**config.mk**
```make
export PLATFORM = asap7
export DESIGN_NAME = order_packet_tx
export DESIGN_NICKNAME = d
export VERILOG_FILES = /design/src/rtl/order_packet_tx.sv
export SDC_FILE = /design/constraint.sdc
export NUM_CORES = 1
export LEC_CHECK = 0
export ABC_AREA = 1
export ABC_CLOCK_PERIOD_IN_PS = 760
export BUFFER_PORTS_ARGS = -buffer_cell BUFx4_ASAP7_75t_R
export CORE_MARGIN = 1
export CORE_UTILIZATION = 45
export CORNER = WC
export CTS_BUF_LIST = BUFx4_ASAP7_75t_R BUFx8_ASAP7_75t_R BUFx16f_ASAP7_75t_R
export DETAILED_ROUTE_END_ITERATION = 8
export HOLD_SLACK_MARGIN = 6.0
export MAX_ROUTING_LAYER = M5
export PLACE_DENSITY = 0.69
export REMOVE_ABC_BUFFERS = 1
export SLEW_MARGIN = 20
export SYNTH_ARGS = -nofsm -noshare
export SYNTH_HDL_FRONTEND = slang
export SYNTH_SLANG_ARGS = --single-unit
```
**constraint.sdc**
```tcl
# times in ps, capacitances in fF
create_clock -name clk -period 760 [get_ports clk]
set_input_delay 38 -clock clk [delete_from_list [all_inputs] [get_ports clk]]
set_output_delay 38 -clock clk [all_outputs]
set_load 2 [all_outputs]
```
**src/rtl/order_packet_tx.sv**
```systemverilog
// Outbound order transmitter: buffers orders in a small FIFO and serializes each
// into a 128-bit framed packet with sequence number and XOR checksum.
module order_packet_tx #(
  parameter int          DEPTH = 4,
  parameter logic [7:0]  SOF   = 8'hA5
) (
  input  logic                     clk,
  input  logic                     reset_n,
  input  logic [31:0]              order_id,
  input  logic [31:0]              order_price,
  input  logic [23:0]              order_qty,
  input  logic                     order_side,
  input  logic                     order_valid,
  output logic                     order_ready,
  input  logic                     tx_enable,
  output logic [127:0]             packet_out,
  output logic                     packet_out_valid,
  input  logic                     packet_out_ready,
  output logic [$clog2(DEPTH):0]   fifo_level,
  output logic [15:0]              seq_next
);

  localparam int AW = $clog2(DEPTH);
  localparam int EW = 89;
  localparam logic [AW:0] PTR_ONE = 1;

  localparam logic [0:0] ST_EMPTY = 1'b0;
  localparam logic [0:0] ST_HOLD  = 1'b1;

  logic [EW-1:0]  mem [DEPTH];
  logic [AW:0]    wr_ptr;
  logic [AW:0]    rd_ptr;
  logic [0:0]     state;
  logic           full;
  logic           empty;
  logic           push;
  logic           pop;
  logic [EW-1:0]  head;
  logic [119:0]   body;
  logic [7:0]     csum;

  // The extra pointer bit tells full (MSBs differ) from empty (pointers equal).
  assign full  = (wr_ptr[AW] != rd_ptr[AW]) && (wr_ptr[AW-1:0] == rd_ptr[AW-1:0]);
  assign empty = (wr_ptr == rd_ptr);

  assign order_ready      = !full;
  assign push             = order_valid && !full;
  assign pop              = !empty && tx_enable && ((state == ST_EMPTY) || packet_out_ready);
  assign packet_out_valid = (state == ST_HOLD);
  assign fifo_level       = wr_ptr - rd_ptr;

  always_ff @(posedge clk) begin
    if (push) begin
      mem[wr_ptr[AW-1:0]] <= {order_id, order_price, order_qty, order_side};
    end
  end

  always_ff @(posedge clk or negedge reset_n) begin
    if (!reset_n) begin
      wr_ptr <= '0;
      rd_ptr <= '0;
    end else begin
      if (push) begin
        wr_ptr <= wr_ptr + PTR_ONE;
      end
      if (pop) begin
        rd_ptr <= rd_ptr + PTR_ONE;
      end
    end
  end

  assign head = mem[rd_ptr[AW-1:0]];
  assign body = {SOF, seq_next, head[88:57], head[56:25], head[24:1], 7'd0, head[0]};

  always_comb begin
    csum = '0;
    for (int i = 0; i < 15; i++) begin
      csum = csum ^ body[i*8 +: 8];
    end
  end

  // A pop always forms a packet, so the sequence number advances with every pop.
  always_ff @(posedge clk or negedge reset_n) begin
    if (!reset_n) begin
      state      <= ST_EMPTY;
      packet_out <= '0;
      seq_next   <= '0;
    end else begin
      if (pop) begin
        state      <= ST_HOLD;
        packet_out <= {body, csum};
        seq_next   <= seq_next + 16'd1;
      end else if ((state == ST_HOLD) && packet_out_ready) begin
        state <= ST_EMPTY;
      end
    end
  end

endmodule

```
# After elaboration in Yosys (flattened, before gate mapping)
# Memory sizes are Yosys's and may differ from the RTL's.
# Cells that the tools add are included.
# word_totals
register_bits,137
out_inout_bits,149
memories,1
mem_bits_rw,356
input_bits,94
# classes
bitwise,15
n_mux,4
add_sub_neg,4
n_eq_ne,3
n_reduce_logical,9
# mem_list
memory,words,word_bits,rd,rd_clocked_by_memory_dff,wr,line,source
mem,4,89,1,0,1,30,logic [EW-1:0] mem [DEPTH];
# op_table
op,count
XOR 8 bit,12
"adder 16 x 1 -> 16 bit, second input constant",1
XOR 1 x 8 -> 8 bit,1
"adder 3 x 1 -> 3 bit, second input constant",2
logical AND 1 bit,5
two-way mux 1 bit,4
NOT 4 bit,1
== test 3 bit,1
subtractor 3 bit,1
== test 2 bit,1
logical NOT 1 bit,2
nonzero test 2 bit,1
logical OR 1 bit,1
inequality test 1 bit,1
NOT 1 bit,1

# Longest topological paths before layout
# Gate-level depths: netlist of the first run.
# An unclocked memory read counts as a cell.
# logic_depth
depth_word,15
mapped_depth,17

# Least setup slack after synthesis of the first run
# No wires, ideal clock.
# synth_timing
kind,flip-flop to flip-flop
startpoint,reg rd_ptr[1]
endpoint,reg packet_out[3]
path_stages_with_launch,15
period_less_slack_ps,546.3
setup_ps,36.9
n_path_buf,3
setup_slack_ps,213.7
arrival_ps,509.4
cell_sequence,DFFASRHQNx1 BUFx4f INVx3 NAND2x1 BUFx3 BUFx6f NOR2x1 AOI221x1 XOR2x2 OAI21x1 NAND2x1 INVx1 OAI21x1 NAND2x1 AOI21x1
# synth_between
elab_chain_cells,14
word_cells_on_any_way,18
classes_between,eq/ne: 1; bitwise: 13; reduce/logical: 3; memory: 1
# synth_rtl
element,line,source
from (decl),32,logic [AW:0] rd_ptr;
from (signal assigned),67,rd_ptr <= rd_ptr + PTR_ONE;
memory (4 x 89 bit),n/a,
XOR 1 x 8 -> 8 bit,78,csum = csum ^ body[i*8 +: 8];
XOR 8 bit (12 in series),78,
to (signal assigned),91,"packet_out <= {body, csum};"
to (decl),16,"output logic [127:0] packet_out,"
# Parallel ways exist; a longest one is shown, timed or not.
# A chain may end at the register's enable or synchronous reset.

# Final worst setup path of the first run
# layout_timing
startpoint,reg rd_ptr[0]
endpoint,reg packet_out[4]
# Same word-level chain as after synthesis.

==> results.md, run 1 <==
- Final design instance area without fill: 409 µm²
- Highest-utilization routing layer at the global route stage: M2
- Maximum number of pins on one net before global-route repair: 73
- Number of remaining DRC errors: 0
- Switching share of total power: 37.7%
- Syn_area_per_cell: 0.134 µm²
- Ordered cell list for the critical path: INVx6 -> NOR2x2 -> BUFx6f -> AOI22x1 -> OAI21x1 -> XOR2x2 -> XOR2x2 -> XOR2x2 -> XOR2x2 -> OAI21x1
- Clock tree skew after final layout: 21.2 ps
- Max Clk Rate: 1370 MHz
- Iteration count of the initial detailed-routing pass: 4
- Crit share post-route: 96.2%
- WP data arrival: 825 ps
- Area of the core: 760 µm²
- Kind of cell adding the most delay to the critical path: XOR/XNOR gates
- Number of endpoints failing setup at the final stage: 0
- GRT overflow: 0
- Combined flip-flop and latch cell area: 156 µm²
- GRT Util Overall: 13.6%
- Die Area: 879 µm²
- Post-synth top cells: AO21x1, DFFHQNx1, NOR2x1
- Iteration-0 DRC Markers: 383
- IR drop worst, VDD: 4050 µV
- Count of nets after finishing: 3302
- Filler cells: 3932
- Multi-input gate area: 158 µm²
- Cell with the biggest individual delay on the critical path: DFFASRHQNx1
- Proportion of power drawn by combinational gates: 58.5%
- Count of endpoints failing hold in the final timing report: 0
- Int Power: 2.71 mW
- Clock insertion delay at the later pin of the skew report: 149 ps
- Post-CTS Setup Repair Bufs: 0
- Largest driver fanout on the critical path: 33
- Post-synth design cell area: 344 µm²
- Category of the worst setup path capture point: register
- Horizontal die dimension: 29.7 µm
- Cell types with the largest area share after synthesis: DFFHQNx1, DFFASRHQNx1, AO21x1
- Vertical die dimension: 29.7 µm
- Clock root buffer master: BUFx8
- Most common cell on crit path: XOR2x2
- Average wire per standard cell: 2.23 µm
- Status: finished, final reports clean
- Antenna diode count: 0
- CP required: 855 ps
- Net switching component of the power: 1.64 mW
- TritonCTS sink count: 493
- Critical path startpoint category: register
- Cts bufs inserted: 28
- GR Layer Usage M3: 22.5%
- Via count: 23600
- Sequential area share after synthesis: 45.2%
- TritonCTS clock tree: done
- M4 routing resource usage after global routing: 1.86%
- Initial Util: 45.3%
- First-pass GRT wire length: 12000 µm
- Row cnt: 102
- Synth Flop Type: DFFHQNx1
- Buffers on Ports: 231
- Cells after Synth: 2560
- Total power divided by cell area: 10600 nW/µm²
- Count of synthesis-stage warnings from yosys: 1
- Largest stage delay on the critical path: 152 ps
- Clk pin slew, worst setup/hold paths: 25 ps
- Flop and latch count out of synthesis: 493
- Placer congestion estimate: 0.602
- Buffer and inverter count on the worst path: 2
- Max Transition Viols Final: 0
- Final Power: 4.35 mW
- Layout overhead on the synthesized area: 18.8%
- Maximum clock path buffer count: 3
- Non-Filler Instances: 3485
- M4 routed wirelength: 574 µm
- Final Critical Period: 731 ps
- Unique cell type count in the Yosys netlist: 38
- Proportion of power drawn by the clock network: 10.4%
- M2 track utilization from global routing: 24.7%
- Proportion of layout cells with a drive suffix above 1: 32.5%
- Most area-hungry cell type in the Yosys netlist: DFFHQNx1
- Number of global-route vias before repair: 22500
- Half-perimeter wire length of the detailed placement result: 5060 µm
- Residual antenna-violating net count after detailed routing: 0
- Leakage power of the design: 4320 nW
- Area of placed instances: 371 µm²
- Path type of the worst setup path: reg -> reg
- Share of async-settable or async-resettable flops after synthesis: 27.8%
- Routed length on M2: 3120 µm
- # H-tree levels: 1
- # placed instances: 3068
- Number of top-level pins: 243
- RSZ-0062 raised after global routing: false
- Min setup slack post-route: 29.2 ps
- Detailed-routed wire length on M3: 3890 µm
- Setup slack after placement: 42.9 ps
- Sequential power share: 31.2%
- Vias per inst: 6.76
- Tightest Pin Transition: 232 ps
- Slew margin rel.: 27.6%
- Most numerous cell in the Yosys netlist: AO21x1
- Share of the synthesized area in the top cell type: 30.2%
- Hold_ws: 15.2 ps
- Max cap viols: 0
- Total Wirelength: 7760 µm
- Type of the most critical hold path: in -> reg
final cells by class:
type,count,share of cell area (%)
Clock buffer,41,2.65
Clock inverter,11,0.217
Inverter,319,3.45
Multi-Input combinational cell,1578,38.7
Sequential cell,493,38.1
Tap cell,256,1.83
Tie cell,148,1.58
Timing Repair Buffer,639,13.5
sequential cells by signal, indices dropped and copies added (netlist names):
name,cells
wr_ptr,3
seq_next,16
rd_ptr,3
packet_out_valid,1
packet_out,114
mem,356
per-stage QoR:
stage / TNS (ps) / util [%]
after CTS: 0 / 53.8
after global routing: 0 / 53.8
after detailed placement: 0 / 48.8
after floorplan: -637038 / -
after global placement: 0 / 48.8
final: 0 / 53.8
worst register-to-register path, stage by stage, from the launching register on:
cell and delay, ps:
DFFASRHQNx1 152, INVx6 81, NOR2x2 62, BUFx6f 73
AOI22x1 59, OAI21x1 33, XOR2x2 57, XOR2x2 44
XOR2x2 57, XOR2x2 45, OAI21x1 17
cell families after synthesis:
kind of cell | share of synthesized area (%)
buf+inv | 8.71
flops | 45.2
simple gates | 20.0
other cells | 0.0254
compound gates | 21.3
xor+xnor | 4.63
fa+ha+maj | 0.0593
cells in the final DEF, fill, tap and decap left out, drive strengths merged, types with 28 or more instances in the layout:
master / n
INV: 330
OA21: 180
BUF: 680
DFFASRHQN: 137
DFFHQN: 356
NAND3: 28
TIEHI: 137
XOR2: 91
AO21: 368
AND2: 59
AOI22: 55
NAND2: 296
NOR2: 352
OAI21: 71
power groups by stage:
stage / Clock [mW] / Combinational [mW] / Sequential (mW)
global placement: 0 / 2.43 / 1.37
CTS: 0.454 / 2.55 / 1.36
finish: 0.451 / 2.55 / 1.36
global route: 0.472 / 2.67 / 1.37
detailed placement: 0 / 2.45 / 1.37
floorplan: 0 / 2.25 / 1.37
worst paths after layout:
check	startpoint	end	slack (ps)	depth (start not counted)
hold / removal	packet_out_ready	packet_out_valid	15	6
max in group asynchronous	reset_n	packet_out[73]	660	5
hold reg to reg	packet_out[120]	packet_out[120]	83	1
min in group asynchronous	reset_n	packet_out[34]	17	5
setup / recovery	rd_ptr[0]	packet_out[4]	29	10
setup reg to reg	rd_ptr[0]	packet_out[4]	29	10
timing repair:
item	4_1_cts	5_1_grt
hold buffers	365	0
endpoints found under the hold margin	425	0
setup endpoints to repair	0	1
per-layer routing:
layer | vias to the layer above | share of wire, %
M5 | 0 | 2.2
M2 | 13100 | 40
M4 | 186 | 7.4
M3 | 1075 | 50
M1 | 9209 | -
M6 | 0 | 0
M7 | - | 0
Note: power is estimated with default switching activity, not from simulation.
==> inputs of run 2 (changes only) <==
- CORE_ASPECT_RATIO: default -> 1.2
- GPL_TIMING_DRIVEN: default -> 0
==> results.md, run 2 (synthesized netlist as in run 1, its figures left out) <==
- Leading cell types in the layout, fill and taps excluded: BUFx2, AO21x1, DFFHQNx1, NOR2x1, INVx1
- Multi-input gate area: 159 µm²
- Most common cell on crit path: BUFx6f
- Iteration count of the initial detailed-routing pass: 4
- Number of remaining DRC errors: 0
- Number of endpoints failing setup at the final stage: 0
- Clock root buffer master: BUFx8
- Reg2Reg Depth: 17
- Buffers on Ports: 231
- Clock insertion delay at the later pin of the skew report: 143 ps
- Largest driver fanout on the critical path: 14
- Iteration-0 DRC Markers: 356
- Final Critical Period: 746 ps
- Total Wirelength: 7870 µm
- Row cnt: 111
- Category of the worst setup path capture point: register
- Path type of the worst setup path: reg -> reg
- Proportion of layout cells with a drive suffix above 1: 36.2%
- Cts bufs inserted: 27
- Area of the core: 756 µm²
- Type of the most critical hold path: in -> reg
- First-pass GRT wire length: 12100 µm
- Initial Util: 45.5%
- Min setup slack post-route: 13.6 ps
- Worst Hold Endpoint: packet_out[101]
- Cell with the biggest individual delay on the critical path: DFFASRHQNx1
- TritonCTS sink count: 493
- Maximum number of pins on one net before global-route repair: 54
- Maximum clock path buffer count: 3
- Die Area: 880 µm²
- Combined flip-flop and latch cell area: 156 µm²
- Slew margin rel.: 58.8%
- Hold path start: tx_enable
- Vertical die dimension: 32.3 µm
- Max FFs per register: 356
- Count of nets after finishing: 3482
- Critical R2R Capture: mem[3][42]
- Placer congestion estimate: 0.607
- Residual antenna-violating net count after detailed routing: 0
- GRT overflow: 0
- Number of top-level pins: 243
- Crit share post-route: 98.2%
- Max Transition Viols Final: 0
- GRT Util Overall: 13.8%
- WP data arrival: 865 ps
- Half-perimeter wire length of the detailed placement result: 5670 µm
- Hold Path Cell Cnt: 5
- Number of global-route vias before repair: 23400
- # H-tree levels: 1
- Tightest Pin Transition: 132 ps
- Launch instance of the worst register-to-register path: rd_ptr[1]
- Status: finished, final reports clean
- Via count: 24400
- Filler cells: 3853
- Critical path startpoint category: register
- TritonCTS clock tree: done
- Horizontal die dimension: 27.2 µm
- Max cap viols: 0
- Largest stage delay on the critical path: 102 ps
- Vias per inst: 6.61
- Layout overhead on the synthesized area: 26.1%
- Clock tree skew after final layout: 16.1 ps
- CP required: 879 ps
- Average wire per standard cell: 2.13 µm
- Ordered cell list for the critical path: BUFx2 -> BUFx2 -> XOR2x2 -> NOR2x2 -> NAND2x2 -> AND2x4 -> INVx1 -> OR3x2 -> BUFx6f -> BUFx6f -> BUFx4f -> BUFx6f -> BUFx4f -> BUFx6f -> BUFx3 -> NAND2x1 -> OA21x2
- Setup slack after placement: -94.9 ps
- Most common cell after layout, fill and taps aside: BUFx2
- Max Clk Rate: 1340 MHz
- Register-to-register path setup slack: 14 ps
- Antenna diode count: 0
- Count of endpoints failing hold in the final timing report: 0
- Clk pin slew, worst setup/hold paths: 24 ps
-- run 2: changes by cell type in the layout (fill, tap and decap cells not counted), moves of 4 or more --
cell,delta
BUFx5,-5
BUFx10,+7
BUFx6f,+33
BUFx4,-4
BUFx4f,+106
BUFx2,+4
BUFx3,+22
BUFx12f,+4
-- run 2: metrics by stage --
stage               hold slack [ps]  std cells  utilization (%)  cell area (µm²)  setup TNS [ps]
finish                         15.3       3685             57.4              434               0
global route                   8.56       3685             57.4              434           -35.8
CTS                            6.35       3676             57.3              433           -18.5
detailed placement             52.8       3250             52.1              393           -1157
global placement               82.3       3047             48.5              366         -973191
floorplan                      9.75       2538                -              335         -637038
-- run 2: worst max path at each step --
stage                     depth (start not counted)  slack [ps]       from              end
final                                            17          14  rd_ptr[1]       mem[3][42]
after global routing                             16          -7  rd_ptr[1]  packet_out[110]
after CTS                                        19         -18  rd_ptr[1]    packet_out[2]
after detailed placement                         19         -95  rd_ptr[1]    packet_out[2]
after global placement                            7       -3110  rd_ptr[0]   packet_out[67]
after floorplan                                   7       -2153  rd_ptr[0]   packet_out[67]
-- run 2: what timing repair did --
item                                    in CTS  in global routing
gates cloned                                 2                  2
hold buffers                               367                  0
endpoints found under the setup margin      46                 22
hold endpoints to repair                   497                  0
setup buffers                                8                 10
pin swaps                                    3                  4
-- run 2: per-layer routing --
layer	vias up	wire (µm)	global-route usage [%]
M1	9569	-	-
M6	0	0	-
M7	-	0	-
M5	0	196	1.72
M2	13500	3170	25.6
M4	183	582	1.53
M3	1149	3920	22.5
-- run 2: final cells by class --
| cell class | count | area share (%) |
|---|---|---|
| Clock buffer | 37 | 2.40 |
| Clock inverter | 12 | 0.238 |
| Inverter | 319 | 3.31 |
| Multi-Input combinational cell | 1578 | 36.5 |
| Sequential cell | 493 | 35.9 |
| Tap cell | 278 | 1.87 |
| Tie cell | 148 | 1.49 |
| Timing Repair Buffer | 818 | 18.2 |
| Timing Repair inverter | 2 | 0.0403 |
-- run 2: critical path: cells and delay by family (launching register included) --
kind / cells / cell delay (ps)
XOR/XNOR: 1 / 60
AO/OA/AOI/OAI: 1 / 34
AND/OR/NAND/NOR: 5 / 155
buffers and inverters: 10 / 362
flip-flops: 1 / 102
Power of run 2 is left out: the tool's default activity adds up to more than one toggle a clock period on the data nets, which glitch-free logic cannot reach.
==> inputs of run 3 (changes only) <==
==> constraint.sdc (replaced) <==
# times in ps, capacitances in fF
create_clock -name clk -period 760 [get_ports clk]
set_input_delay 152 -clock clk [delete_from_list [all_inputs] [get_ports clk]]
set_output_delay 152 -clock clk [all_outputs]
set_load 2 [all_outputs]
==> results.md, run 3 (synthesized netlist as in run 1, its figures left out) <==
- Filler cells: 3771
- Count of endpoints failing hold in the final timing report: 0
- Slew margin rel.: 62.0%
- Iteration-0 DRC Markers: 349
- Placer congestion estimate: 0.607
- Residual antenna-violating net count after detailed routing: 0
- Final design instance area without fill: 407 µm²
- Crit share post-route: 97.7%
- Path type of the worst setup path: reg -> reg
- Number of top-level pins: 243
- Status: finished, final reports clean
- Kind of cell adding the most delay to the critical path: buffers and inverters
- Clock insertion delay at the later pin of the skew report: 142 ps
- Clock root buffer master: BUFx8
- Initial Util: 45.5%
- Highest metal layer used by the detailed router: M5
- Layout overhead on the synthesized area: 18.3%
- Crit path launch: rd_ptr[1]
- WP data arrival: 875 ps
- Via count: 22700
- Average wire per standard cell: 2.30 µm
- Row cnt: 111
- Maximum clock path buffer count: 3
- Buffer and inverter count on the worst path: 9
- Category of the worst setup path capture point: register
- Final Critical Period: 742 ps
- Buffers on Ports: 231
- Proportion of layout cells with a drive suffix above 1: 28.5%
- Most common cell after layout, fill and taps aside: AO21x1
- Detailed-routed wire length on M3: 3650 µm
- M4 routed wirelength: 617 µm
- Vias per inst: 6.83
- Tightest Pin Transition: 121 ps
- Type of the most critical hold path: in -> async
- Count of nets after finishing: 3116
- Most common cell on crit path: BUFx4f
- Half-perimeter wire length of the detailed placement result: 5670 µm
- First-pass GRT wire length: 11500 µm
- Cts bufs inserted: 27
- Number of remaining DRC errors: 0
- Hold_ws: 36.1 ps
- Vertical die dimension: 32.3 µm
- Max Transition Viols Final: 0
- Max Clk Rate: 1350 MHz
- Max cap viols: 0
- Number of endpoints failing setup at the final stage: 0
- Number of global-route vias before repair: 21400
- Multi-input gate area: 159 µm²
- Clock tree skew after final layout: 15.3 ps
- CP required: 892 ps
- Clk pin slew, worst setup/hold paths: 26 ps
- TritonCTS sink count: 493
- Ordered cell list for the critical path: BUFx2 -> BUFx2 -> XOR2x2 -> NOR2x2 -> NAND2x2 -> AND2x4 -> AND3x1 -> BUFx4f -> BUFx4f -> BUFx4f -> BUFx4f -> BUFx3 -> BUFx4f -> BUFx4f -> NOR2x1 -> AO21x1
- Leading cell types in the layout, fill and taps excluded: AO21x1, DFFHQNx1, NOR2x1, INVx1, NAND2x1
- Area of placed instances: 393 µm²
- Post-route core utilization: 53.9%
- GRT overflow: 0
- Critical path startpoint category: register
- GRT Util Overall: 13.3%
- Routed length on M2: 3100 µm
- # H-tree levels: 1
- Maximum number of pins on one net before global-route repair: 54
- Launch instance of the worst register-to-register path: rd_ptr[1]
- Combined flip-flop and latch cell area: 156 µm²
- Largest driver fanout on the critical path: 8
- Horizontal die dimension: 27.2 µm
- Total Wirelength: 7630 µm
- Cell with the biggest individual delay on the critical path: DFFASRHQNx1
- Die Area: 880 µm²
- Area of the core: 756 µm²
- Max FFs per register: 356
- Iteration count of the initial detailed-routing pass: 4
- Antenna diode count: 0
- Largest stage delay on the critical path: 101 ps
- TritonCTS clock tree: done
[run 3: cell types whose count changed in the layout (fill, tap and decap cells not counted)]
cell | previous run | this run
NAND2x2 | 2 | 3
NAND2x1 | 294 | 293
AND3x1 | 5 | 6
BUFx6f | 50 | 49
BUFx4f | 106 | 107
AND3x4 | 1 | 0
BUFx2 | 383 | 18
BUFx8 | 8 | 7
[run 3: what timing repair did]
| item | CTS | global route |
|---|---|---|
| hold endpoints to repair | 1 | 0 |
| endpoints found under the setup margin | 48 | 21 |
| gates resized for setup | 8 | 12 |
| setup buffers | 8 | 10 |
| hold buffers | 1 | 0 |
| pin swaps | 3 | 5 |
| gates cloned | 2 | 2 |
[run 3: worst paths after layout]
check / cells past startpoint / end / slack [ps]
min: 2 / packet_out[91] / 36
max in group asynchronous: 3 / packet_out[8] / 575
min reg2reg: 1 / packet_out[120] / 82
min in group clk: 2 / mem[2][39] / 55
max: 16 / mem[2][77] / 18
max reg2reg: 16 / mem[2][77] / 18
[run 3: through the flow]
stage	setup TNS, ps	cells	setup slack [ps]
6_report	0	3319	17.6
3_5_place_dp	-1157	3250	-94.9
2_1_floorplan	-637494	2538	-2153
4_1_cts	-18.5	3310	-18.5
5_1_grt	-0.698	3319	-0.661
3_3_place_gp	-973647	3047	-3110
[run 3: cell type report]
type | instances | area share (%)
clock buffer | 37 | 2.56
clock inverter | 12 | 0.254
inverter | 319 | 3.53
multi-input combinational | 1578 | 38.9
sequential | 493 | 38.2
tap | 278 | 1.99
tie | 148 | 1.59
timing repair buffer | 452 | 12.8
timing repair inverter | 2 | 0.0430
[run 3: layer usage]
metal  up-vias  track usage (%)
M3        1032             20.7
M7           -                -
M4         186             1.92
M2       12600             25.0
M6           0                -
M5           0             2.21
M1        8837                -
Power of run 3 is left out for the same reason.
